===== config.mk =====
export PLATFORM = asap7
export DESIGN_NAME = operand_reducer
export DESIGN_NICKNAME = d
export VERILOG_FILES = /design/src/rtl/operand_reducer.sv
export SDC_FILE = /design/constraint.sdc
export NUM_CORES = 1
export LEC_CHECK = 0
export ABC_AREA = 1
export BUFFER_PORTS_ARGS = -buffer_cell BUFx2_ASAP7_75t_R
export CAP_MARGIN = 20
export CORE_MARGIN = 1
export CORE_UTILIZATION = 40
export CORNER = BC
export DETAILED_ROUTE_END_ITERATION = 10
export SETUP_SLACK_MARGIN = 10.0
export SYNTH_ARGS = -nofsm -noshare
export SYNTH_HDL_FRONTEND = slang
export SYNTH_SLANG_ARGS = --single-unit
export TNS_END_PERCENT = 20

===== constraint.sdc =====
# times in ps, capacitances in fF
create_clock -name clk -period 190 [get_ports clk]
set_input_delay 9.5 -clock clk [delete_from_list [all_inputs] [get_ports clk]]
set_output_delay 9.5 -clock clk [all_outputs]
set_load 5 [all_outputs]

===== src/rtl/operand_reducer.sv =====
// Streaming reducer: folds NUM_OPS unsigned operands into one sum/max/min/average result.
// Optional macro OPERAND_REDUCER_SAT_EN clamps an overflowing sum instead of wrapping it.
module operand_reducer #(
    parameter int WIDTH   = 4,
    parameter int NUM_OPS = 4
) (
    input  logic                       clk,
    input  logic                       rst_n,
    input  logic                       in_valid,
    output logic                       in_ready,
    input  logic [WIDTH-1:0]           in_data,
    input  logic [1:0]                 mode,
    output logic                       out_valid,
    input  logic                       out_ready,
    output logic [WIDTH:0]             result,
    output logic [$clog2(NUM_OPS):0]   count
);
    localparam int LOGN  = $clog2(NUM_OPS);
    localparam int CNT_W = LOGN + 1;
    localparam int ACC_W = WIDTH + LOGN;
    localparam int RES_W = WIDTH + 1;
    localparam logic [CNT_W-1:0] LAST_IDX = CNT_W'(NUM_OPS - 1);

    localparam logic [1:0] MODE_SUM = 2'b00;
    localparam logic [1:0] MODE_MAX = 2'b01;
    localparam logic [1:0] MODE_MIN = 2'b10;
    localparam logic [1:0] MODE_AVG = 2'b11;

    typedef enum logic [1:0] {IDLE, ACCUM, DONE} state_t;

    state_t             state_q, state_d;
    logic [1:0]         mode_q, mode_d;
    logic [ACC_W-1:0]   acc_q, acc_d;
    logic [CNT_W-1:0]   count_q, count_d;
    logic [RES_W-1:0]   result_q, result_d;
    logic               out_valid_q, out_valid_d;
    logic               in_ready_q, in_ready_d;
    logic               accept;
    logic [ACC_W-1:0]   operand;

    // Maps the final accumulator to the presented result for the latched op.
    function automatic logic [RES_W-1:0] finalize(input logic [1:0] m, input logic [ACC_W-1:0] a);
        logic [ACC_W-1:0] shifted;
        logic [RES_W-1:0] r;
        shifted = a >> LOGN;
        case (m)
            MODE_AVG: r = shifted[RES_W-1:0];
            MODE_MAX,
            MODE_MIN: r = a[RES_W-1:0];
            default: begin
`ifdef OPERAND_REDUCER_SAT_EN
                if (a > ACC_W'({RES_W{1'b1}})) r = {RES_W{1'b1}};
                else                           r = a[RES_W-1:0];
`else
                r = a[RES_W-1:0];
`endif
            end
        endcase
        return r;
    endfunction

    assign accept  = in_valid && in_ready_q && (state_q != DONE);
    assign operand = ACC_W'(in_data);

    always_comb begin
        state_d     = state_q;
        mode_d      = mode_q;
        acc_d       = acc_q;
        count_d     = count_q;
        result_d    = result_q;
        out_valid_d = out_valid_q;
        case (state_q)
            IDLE: begin
                if (accept) begin
                    mode_d  = mode;
                    acc_d   = operand;
                    count_d = CNT_W'(1);
                    state_d = ACCUM;
                end
            end
            ACCUM: begin
                if (accept) begin
                    case (mode_q)
                        MODE_MAX: acc_d = (operand > acc_q) ? operand : acc_q;
                        MODE_MIN: acc_d = (operand < acc_q) ? operand : acc_q;
                        default:  acc_d = acc_q + operand;
                    endcase
                    count_d = count_q + CNT_W'(1);
                    if (count_q == LAST_IDX) begin
                        state_d     = DONE;
                        out_valid_d = 1'b1;
                        result_d    = finalize(mode_q, acc_d);
                    end
                end
            end
            DONE: begin
                if (out_valid_q && out_ready) begin
                    state_d     = IDLE;
                    acc_d       = '0;
                    count_d     = '0;
                    result_d    = '0;
                    out_valid_d = 1'b0;
                end
            end
            default: state_d = IDLE;
        endcase
        // Ready is registered, so it drops on the same edge that enters DONE.
        in_ready_d = (state_d != DONE);
    end

    always_ff @(posedge clk or negedge rst_n) begin
        if (!rst_n) begin
            state_q     <= IDLE;
            mode_q      <= MODE_SUM;
            acc_q       <= '0;
            count_q     <= '0;
            result_q    <= '0;
            out_valid_q <= 1'b0;
            in_ready_q  <= 1'b0;
        end else begin
            state_q     <= state_d;
            mode_q      <= mode_d;
            acc_q       <= acc_d;
            count_q     <= count_d;
            result_q    <= result_d;
            out_valid_q <= out_valid_d;
            in_ready_q  <= in_ready_d;
        end
    end

    assign in_ready  = in_ready_q;
    assign out_valid = out_valid_q;
    assign result    = result_q;
    assign count     = count_q;
endmodule

# [Yosys cells after proc, flatten, opt, wreduce, memory -nomap -nowiden]
# Cells that the tools add are included.
[totals] regBits=20 in_bits=10 out_inout_bits=10 elab_cells=57
[classes] n_addsub=2 order_cmp=2 n_eq_ne=12 muxes=25 n_reduce_logical=9
[ops] op="$mux 6" n=5
[ops] op="$mux 5" n=4
[ops] op="$pmux 6 s3" n=1
[ops] op="$ne 2x2->1 const B" n=6
[ops] op="$pmux 6 s2" n=1
[ops] op="$pmux 5 s2" n=1
[ops] op="$mux 3" n=3
[ops] op="$pmux 3 s3" n=1
[ops] op="$mux 2" n=4
[ops] op="$reduce_and 4->1" n=2
[ops] op="$add 6x4->6" n=1
[ops] op="$eq 2x2->1 const B" n=3
[ops] op="$gt 4x6->1" n=1
[ops] op="$lt 4x6->1" n=1
[ops] op="$pmux 2 s3" n=1
[ops] op="$eq 2x1->1 const B" n=2
[ops] op="$add 3x1->3 const B" n=1
[ops] op="$eq 3x2->1 const B" n=1
[ops] op="$logic_and 1x1->1" n=3
[ops] op="$mux 1" n=3
[ops] op="$reduce_bool 3->1" n=1
[ops] op="$logic_not 2->1" n=1
[ops] op="$pmux 1 s2" n=1
[ops] op="$reduce_and 2->1" n=1
[ops] op="$reduce_bool 2->1" n=1

# [Longest topological paths before layout]
# Gate-level depths: netlist of run 1.
[logic_depth] word_depth=7 ltp_mapped=11 mapped_depth_nobuf=11

# [Worst setup path before layout of run 1]
# No wires, ideal clock.
[synth_path] path_kind="register -> register" start="register acc_q[1]" end="register result_q[0], in the netlist result[0]" arrival_ps=194.9 required_ps=174.6 setup_slack_ps=-20.3 path_stages_with_launch=8 path_buffers=0 path_cell_list="DFFASRHQNx1 -> INVx1 -> MAJx2 -> OAI21x1 -> AND2x2 -> OAI21x1 -> OAI21x1 -> NAND3x1"
[synth_between] elab_chain_cells=7 word_cells_on_any_way=10 cone_classes="add/sub: 1; order compare: 2; mux: 7"
[synth_rtl] element="start, declared" line="33" source="logic [ACC_W-1:0] acc_q, acc_d;"
[synth_rtl] element="start signal, assigned" line="115" source="acc_q <= '0;"
[synth_rtl] element="start signal, assigned" line="123" source="acc_q <= acc_d;"
[synth_rtl] element="$lt 4x6->1 or $gt 4x6->1 (tied branches)" line="85, 84"
[synth_rtl] element="$mux 6 (on tied branches)" line="85, 84"
[synth_rtl] element="$pmux 6 s2 (*)" line="83" source="case (mode_q)"
[synth_rtl] element="$mux 5 (*)" line="46" source="case (m)"
[synth_rtl] element="$mux 5 (*)" line="89" source="if (count_q == LAST_IDX) begin"
[synth_rtl] element="$mux 5 (*)" line="82" source="if (accept) begin"
[synth_rtl] element="$pmux 5 s2 (*)" line="72" source="case (state_q)"
[synth_rtl] element="end signal, assigned" line="125" source="result_q <= result_d;"
[synth_rtl] element="end, declared" line="35" source="logic [RES_W-1:0] result_q, result_d;"
# Mark *: on every way between the ends. The rest lies on a longest branch, timed or not. The select of a mux whose other input is x is not followed.
# A chain may end at the register's enable or synchronous reset.

# [Worst setup path after layout of run 1]
[layout_path] start="register acc_q[0]" end="register result_q[3], in the netlist result[3]"
# The elaborated chain is that of the path after synthesis.

==> results of run 1 <==
-- cell type report --
type,count,area [um2],area share
well taps,56,1.63,0.0527
inverters,33,1.55,0.0499
clock buffers,3,0.219,0.00706
repair buffers,58,4.81,0.155
flip-flops and latches,20,7.58,0.245
tie cells,20,0.875,0.0282
multi-input cells,133,14.3,0.462
-- metrics by stage --
| step | cell area [um2] | setup TNS [ps] | std cells | util |
|---|---|---|---|---|
| global route | 31.0 | -139 | 323 | 0.539 |
| CTS | 31.0 | -76.6 | 323 | 0.538 |
| finish | 31.0 | -70.4 | 323 | 0.539 |
| global placement | 29.7 | -60.2 | 311 | 0.517 |
| detailed placement | 29.7 | -71.3 | 311 | 0.517 |
| floorplan | 24.4 | -108 | 210 | - |
-- state kept, by name, summed over array words and instances (netlist names) --
signal / count
result: 5
count: 3
state_q: 2
out_valid: 1
mode_q: 2
acc_q: 6
in_ready: 1
-- cells by family (layout without fill, tap and decap cells) --
kind of cell               Yosys count  after routing
adders and majority gates            2              2
AOI/OAI and AO/OA                   60             60
other                                1             20
DFF                                 20             20
buffers and inverters               37             94
xor gates and xnor gates             6              6
and+or+nand+nor                     65             65
-- worst max path at each step --
stage | cells after the start | end | slack [ps]
4_1_cts | 10 | result[3] | -12
3_3_place_gp | 10 | result[3] | -10
5_1_grt | 10 | result[3] | -20
6_report | 10 | result[3] | -10
3_5_place_dp | 10 | result[3] | -12
2_1_floorplan | 10 | result[3] | -17
-- placed cells by master (no fill, tap or decap), types with 2 or more instances in the layout --
| cell | instances |
|---|---|
| AND2x2 | 15 |
| AND3x1 | 3 |
| AND3x2 | 2 |
| AO21x1 | 10 |
| AO32x1 | 3 |
| AOI21x1 | 5 |
| AOI22x1 | 2 |
| BUFx2 | 29 |
| BUFx3 | 30 |
| BUFx6f | 2 |
| DFFASRHQNx1 | 20 |
| INVx1 | 26 |
| INVx2 | 7 |
| NAND2x1 | 14 |
| NAND3x1 | 4 |
| NOR2x1 | 20 |
| NOR2x2 | 4 |
| OA21x2 | 9 |
| OAI21x1 | 29 |
| TIEHIx1 | 20 |
| XNOR2x2 | 3 |
| XOR2x2 | 2 |
-- worst max-delay path, stage by stage, from the launching register on --
cell         delay [ps]
DFFASRHQNx1          47
NOR2x1               14
INVx2                 8
FAx1                 21
AND2x2               20
OA21x2               19
NAND2x2              10
AND2x2               17
NOR2x1               10
AOI22x1               9
NAND2x1              11
-- power by group through the flow --
stage / clock [uW] / sequential (uW) / combinational [uW]
after floorplan: 0 / 316 / 843
after global placement: 0 / 305 / 1140
after detailed placement: 0 / 306 / 1140
after CTS: 72.2 / 298 / 1180
after global routing: 75.3 / 302 / 1230
final: 69.1 / 298 / 1180
-- metal layers --
metal / part of all wire / track usage / up-vias
M7: 0 / 0 / -
M6: 0 / 0 / 0
M5: 0.024 / 0.0104 / 0
M4: 0.072 / 0.0190 / 15
M3: 0.48 / 0.131 / 81
M2: 0.42 / 0.155 / 1030
M1: - / - / 745
-- timing repair --
action	4_1_cts	5_1_grt
pin swaps	13	3
hold buffers	7	0
hold endpoints to repair	23	0
gates resized for setup	7	2
setup buffers	2	0
endpoints found under the setup margin	11	12
==> impl_metrics.toml, run 1 <==
[outcome]
status = "finished with violations"
violations = "negative setup slack"

[yosys]
synthTopCellsByCount = "INVx1 (29), OAI21x1 (29), NOR2x1 (24), DFFASRHQNx1 (20), AND2x2 (16)"
synth_comb_area_leader = "compound AO/OA/AOI/OAI gates"
synthSimpleGateAreaFrac = 0.255
ys_seq_area_frac = 0.323
synth_ff_type = "DFFASRHQNx1"
synth-seq-cells = 20
synthXorXnorAreaFrac = 0.0416
synth_compound_area_frac = 0.283
syn_avg_cell_area_um2 = 0.123
async_flop_share = 1.00
synthAdderAreaFrac = 0.0143
synthTopCellsByArea = "DFFASRHQNx1 (32%), OAI21x1 (14%), NOR2x1 (8.9%)"
ys.warnings.count = 1
synth.distinct_cells = 26
synth_area_leader_cell = "DFFASRHQNx1"
syn_area_um2 = 23.5
syn_inst = 191
synth_top_area_share = 0.323

[detailed_routing]
dr.first_iter.drc_count = 11
wl_m3_um = 221
routed-wl-m4_um = 33
firstDrtPassIters = 2
drc_errors = 0
post_drt_wl_per_cell_um = 1.43
via_per_inst = 5.79
wirelength_m2_um = 194
ant_nets = 0
vias = 1871
totalWireLength_um = 461

[power]
combPwrFrac = 0.763
p_switching_uw = 752
power_leakage_uw = 0.0169
p_clk_frac = 0.045
max-vdd-ir-drop_mv = 6.94
p_int_uw = 797
p_per_area_nw_per_um2 = 50000
p_total_uw = 1550
seqPwrFrac = 0.192
p_sw_frac = 0.485

[placed_design]
hpwl_um = 380
gp_congestion = 0.549
port-buffer-count = 19
place_ws_ps = -11.9

[cts]
clk_pin_slew_worst_paths_ps = 24
ctsHtreeMaxLevel = 1
cts-root-buf = "BUFx2"
cts_max_path_buffers = 2
cts_made_buffers = 3
cts_sinks = 20
cts_tree = "done"
clkLatencyLatePin_ps = 34

[worst_setup_path]
ff2ff_path_depth = 10
critPathArrivalTime_ps = 222
critPathMaxFanout = 5
r2r_end = "result[3]"
end_kind = "flip-flop"
reg2reg_slack_ps = -10
critPathLaunch = "acc_q[0]"
cp_data_required_time_ps = 212
cp-start-kind = "flip-flop"
crit_type = "flip-flop to flip-flop"
rr_startpoint = "acc_q[0]"

[floorplan]
die_w_um = 9.66
die_area_um2 = 93.3
io_pins = 20
coreArea_um2 = 57.6
fp-row-count = 28
die_h_um = 9.66
start_util = 0.408

[flow_run]
drv_cap = 0

[layout]
fill_cells = 343
drive_above_1_share = 0.401
syn2layout_area_growth_pct = 32.0
diodes = 0
final_nets = 280

[sta]
fmax_mhz = 5000
fin_ws_ps = -10.0
tightest_slew_ps = 70.0
hold_ws_ps = 3.52
finalSetupViolations = 9
finalMaxSlewViolations = 0
grt_setup_unrepaired = "yes"
hold_viol = 0
period_share = 1.05
maxSlewHeadroom = 0.781
fin_skew_ps = 2.86
finalCriticalPeriod_ps = 200

[global_route]
overflow = 0
grt_usage = 0.0652
grt_pass1_wl_um = 769
grt_pass1_vias = 1756
grt_max_degree = 21

[hold_path]
hold_path_class = "input pin to asynchronous set/reset pin"
(Power assumes the default switching activity.)
==> run 2, diff against run 1 <==
Clock period 190 ps to 240 ps, I/O delays scaled along.
==> run 2 against run 1 <==
  * The run now ends clean
  * Sequential power decreased by 18%
  * Design area decreased by 8.8%
  * Maximum frequency decreased by 10%
  * Utilization decreased by 4.7 points
  * Global-route usage decreased by 0.41 points
  * First-iteration DRC count increased to 3.2 times the previous value
  * Sequential cell count unchanged
  * Register-to-register slack improved by 28 ps
  * Hold slack improved by 0.47 ps
  * Largest power group unchanged
  * Highest routed layer unchanged
==> impl_metrics.toml, run 2 (synthesis results as in run 1) <==
[outcome]
status = "complete, no violations"

[worst_setup_path]
critPathLaunch = "acc_q[3]"
rr_startpoint = "acc_q[3]"
cp-start-kind = "flip-flop"
reg2reg_slack_ps = 18
end_kind = "flip-flop"
critPathMaxFanout = 10
critPathArrivalTime_ps = 243
cp_data_required_time_ps = 261
crit_type = "flip-flop to flip-flop"

[layout]
final_nets = 253
final_cell_mix = "INVx1 (29), OAI21x1 (29), BUFx2 (29)"
top_register = "acc_q"
diodes = 0
largest_register_ffs = 6
drive_above_1_share = 0.295
fin_cells = 297
post-route-util = 0.491
syn2layout_area_growth_pct = 20.4

[sta]
period_share = 0.926
hold_ws_ps = 3.99
finalCriticalPeriod_ps = 222
grt_setup_unrepaired = "no"
finalSetupViolations = 0
finalMaxSlewViolations = 0
finalSetupTns_ps = 0
hold_viol = 0
fin_skew_ps = 3.16
tightest_slew_ps = 65.2
fin_ws_ps = 17.8
fmax_mhz = 4500
maxSlewHeadroom = 0.796

[detailed_routing]
firstDrtPassIters = 2
via_per_inst = 5.66
wl_m3_um = 216
ant_nets = 0
dr.first_iter.drc_count = 35
vias = 1681
wirelength_m2_um = 172
post_drt_wl_per_cell_um = 1.44
drc_errors = 0
totalWireLength_um = 427
routed-wl-m4_um = 30

[floorplan]
fp-row-count = 28
io_pins = 20
die_area_um2 = 93.3
die_h_um = 9.66
coreArea_um2 = 57.6
start_util = 0.408
die_w_um = 9.66

[cts]
ctsHtreeMaxLevel = 1
cts_max_path_buffers = 2
cts_sinks = 20
cts_made_buffers = 3
cts-root-buf = "BUFx2"
clkLatencyLatePin_ps = 34
cts_setup_buffers = 0
cts_tree = "done"
clk_pin_slew_worst_paths_ps = 26

[power]
p_per_area_nw_per_um2 = 38700
max-vdd-ir-drop_mv = 6.01
power_leakage_uw = 0.0144

[global_route]
grt_pass1_vias = 1600
grt_max_degree = 21
overflow = 0
grt_usage = 0.0611
grt_pass1_wl_um = 713

[placed_design]
place_ws_ps = 23.7
hpwl_um = 350
port-buffer-count = 19
gp_congestion = 0.540
dp.cells = 286

[flow_run]
drv_cap = 0

[hold_path]
hold_path_class = "input pin to asynchronous set/reset pin"
==> run 2: layout make-up <==
class	instances	area (um2)
fill	338	29.3
multi-input combinational	133	14.0
sequential	20	7.58
timing repair buffer	31	2.33
tap	56	1.63
inverter	33	1.50
tie	20	0.875
clock buffer	4	0.394
==> run 2: stage by stage <==
| step | area [um2] | power [uW] |
|---|---|---|
| after floorplan | 24.3 | 913 |
| after CTS | 28.2 | 1100 |
| after global placement | 27.4 | 1020 |
| after detailed placement | 27.4 | 1020 |
| final | 28.3 | 1090 |
| after global routing | 28.3 | 1140 |
==> run 2: final timing paths <==
kind / depth (start not counted) / to
setup / recovery: 7 / result[0]
hold / removal: 3 / count[2]
setup reg to reg: 7 / result[0]
hold reg to reg: 1 / out_valid
max in group asynchronous: 3 / acc_q[2]
min in group clk: 4 / mode_q[0]
==> run 2: layer usage <==
metal,up-vias,part of all wire,global-route usage
M1,692,-,-
M2,911,0.40,0.138
M3,62,0.51,0.128
M4,16,0.070,0.0204
M5,0,0.016,0.00851
M6,0,0,0
M7,-,0,0
==> run 2: power by group <==
| group | internal (uW) | switching [uW] | leakage, uW |
|---|---|---|---|
| Clock | 35.8 | 39.7 | 0.000283 |
| Combinational | 309 | 466 | 0.0119 |
| Sequential | 199 | 43.4 | 0.00229 |
==> run 2: timing repair <==
| item | CTS | global route |
|---|---|---|
| resized for setup | 0 | 0 |
| hold buffers | 6 | 1 |
| hold endpoints to repair | 22 | 1 |
==> run 2: worst max-delay path: stages, from the launching register on <==
cell	delay (ps)
DFFASRHQNx1	62
XOR2x2	34
NAND3x1	17
OAI21x1	27
AND2x2	27
OAI21x1	17
OAI21x1	11
NAND3x1	11
==> run 3, diff against run 2 <==
Clock period 240 ps to 229 ps, I/O delays scaled along.
==> run 3 against run 2 <==
  * Sequential cell count stayed put
  * Clock power is 24% lower
  * Clock-buffer cell count is 1 lower
  * Worst setup slack worse by 4.2 ps
  * Critical path type unchanged
  * Largest cell class unchanged
==> impl_metrics.toml, run 3 (synthesis results as in run 1) <==
[sta]
finalSetupTns_ps = 0
finalMaxSlewViolations = 0
hold_viol = 0
fmax_mhz = 4640
finalSetupViolations = 0
finalCriticalPeriod_ps = 215
fin_skew_ps = 4.41
tightest_slew_ps = 66.2
grt_setup_unrepaired = "yes"
maxSlewHeadroom = 0.793
period_share = 0.940

[flow_run]
drv_cap = 0

[worst_setup_path]
critPathArrivalTime_ps = 235
end_kind = "flip-flop"
critPathMaxFanout = 10
reg2reg_slack_ps = 14
crit_type = "flip-flop to flip-flop"
cp-start-kind = "flip-flop"
cp_data_required_time_ps = 249

[detailed_routing]
firstDrtPassIters = 3
via_per_inst = 5.78
ant_nets = 0
dr.first_iter.drc_count = 40
drc_errors = 0
post_drt_wl_per_cell_um = 1.45
totalWireLength_um = 435
vias = 1728

[cts]
cts_repair_resize_count = 0
clk_pin_slew_worst_paths_ps = 26
ctsHtreeMaxLevel = 1
cts-root-buf = "BUFx2"
cts_made_buffers = 3
clkLatencyLatePin_ps = 35
cts_tree = "done"
cts_sinks = 20
cts_max_path_buffers = 2

[power]
max-vdd-ir-drop_mv = 5.90
power_leakage_uw = 0.0145
p_per_area_nw_per_um2 = 40300

[floorplan]
fp-row-count = 28
die_h_um = 9.66
coreArea_um2 = 57.6
io_pins = 20
start_util = 0.408
die_w_um = 9.66
die_area_um2 = 93.3

[layout]
final_cell_mix = "INVx1 (29), OAI21x1 (29), BUFx2 (28)"
multi_input_area_um2 = 14.0
final_nets = 256
drive_above_1_share = 0.300
top_register = "acc_q"
finalInstanceArea_um2 = 28.4
fill_cells = 348
regArea_um2 = 7.58
largest_register_ffs = 6
diodes = 0
syn2layout_area_growth_pct = 20.9

[global_route]
grt_pass1_vias = 1628
overflow = 0
grt_max_degree = 21
grt_pass1_wl_um = 721
grt_usage = 0.0617

[placed_design]
dpl_cell_area_um2 = 27.5
port-buffer-count = 19
hpwl_um = 357
gp_congestion = 0.535

[hold_path]
hold_path_class = "input pin to flip-flop"

[outcome]
status = "complete, no violations"
[run 3: cell count changes in the layout (fill, tap and decap cells not counted)]
cell / previous run / this run
BUFx2: 29 / 28
BUFx3: 5 / 9
BUFx8: 1 / 0
[run 3: per-stage QoR]
step                       util  hold slack, ps  worst slack [ps]  std cells  power (uW)
after floorplan               -           -5.45              18.7        210         956
after global placement    0.477            22.1              14.3        287        1080
after detailed placement  0.477            22.3              12.4        287        1080
after CTS                 0.488           0.927              10.2        296        1140
after global routing      0.493           0.171              8.72        299        1190
final                     0.493            1.51              13.6        299        1140
[run 3: layout make-up]
class                      count  share of cell area
clock buffer                   3             0.00771
inverter                      33              0.0529
multi-input combinational    133               0.492
sequential                    20               0.267
tap                           56              0.0576
tie                           20              0.0308
timing repair buffer          34              0.0920
[run 3: report_power, final]
group | leakage [uW] | switching, uW | internal [uW] | total [uW]
registers | 0.00229 | 48.0 | 209 | 257
logic | 0.0121 | 492 | 339 | 831
clock network | 0.000130 | 39.3 | 18.0 | 57.3
total | 0.0145 | 579 | 566 | 1140
[run 3: what timing repair did]
action / CTS / global route
setup endpoints to repair: 0 / 9
endpoints found under the hold margin: 22 / 0
setup buffers: 0 / 3
hold buffers: 6 / 0
[run 3: path summary, 6_finish.rpt]
check	start	to	cells after the start
worst max-delay path	acc_q[3]	acc_q[2]	7
worst min-delay path	out_ready	in_ready	3
worst max register to register	acc_q[3]	acc_q[2]	7
worst min register to register	out_valid	out_valid	1
max in group asynchronous	rst_n	acc_q[2]	3
min in group asynchronous	rst_n	acc_q[3]	3
[run 3: critical path: stages, from the launching register on]
cell,delay [ps]
DFFASRHQNx1,58
XOR2x2,32
NAND3x1,18
OAI21x1,28
AND2x2,27
OAI21x1,17
OAI21x1,10
AOI21x1,10
[run 3: per-layer routing]
layer	GRT usage	share of wire	wire (um)
M3	0.128	0.51	221
M5	0.00899	0.018	8
M7	0	0	0
M6	0	0	0
M2	0.140	0.38	166
M4	0.0209	0.090	39
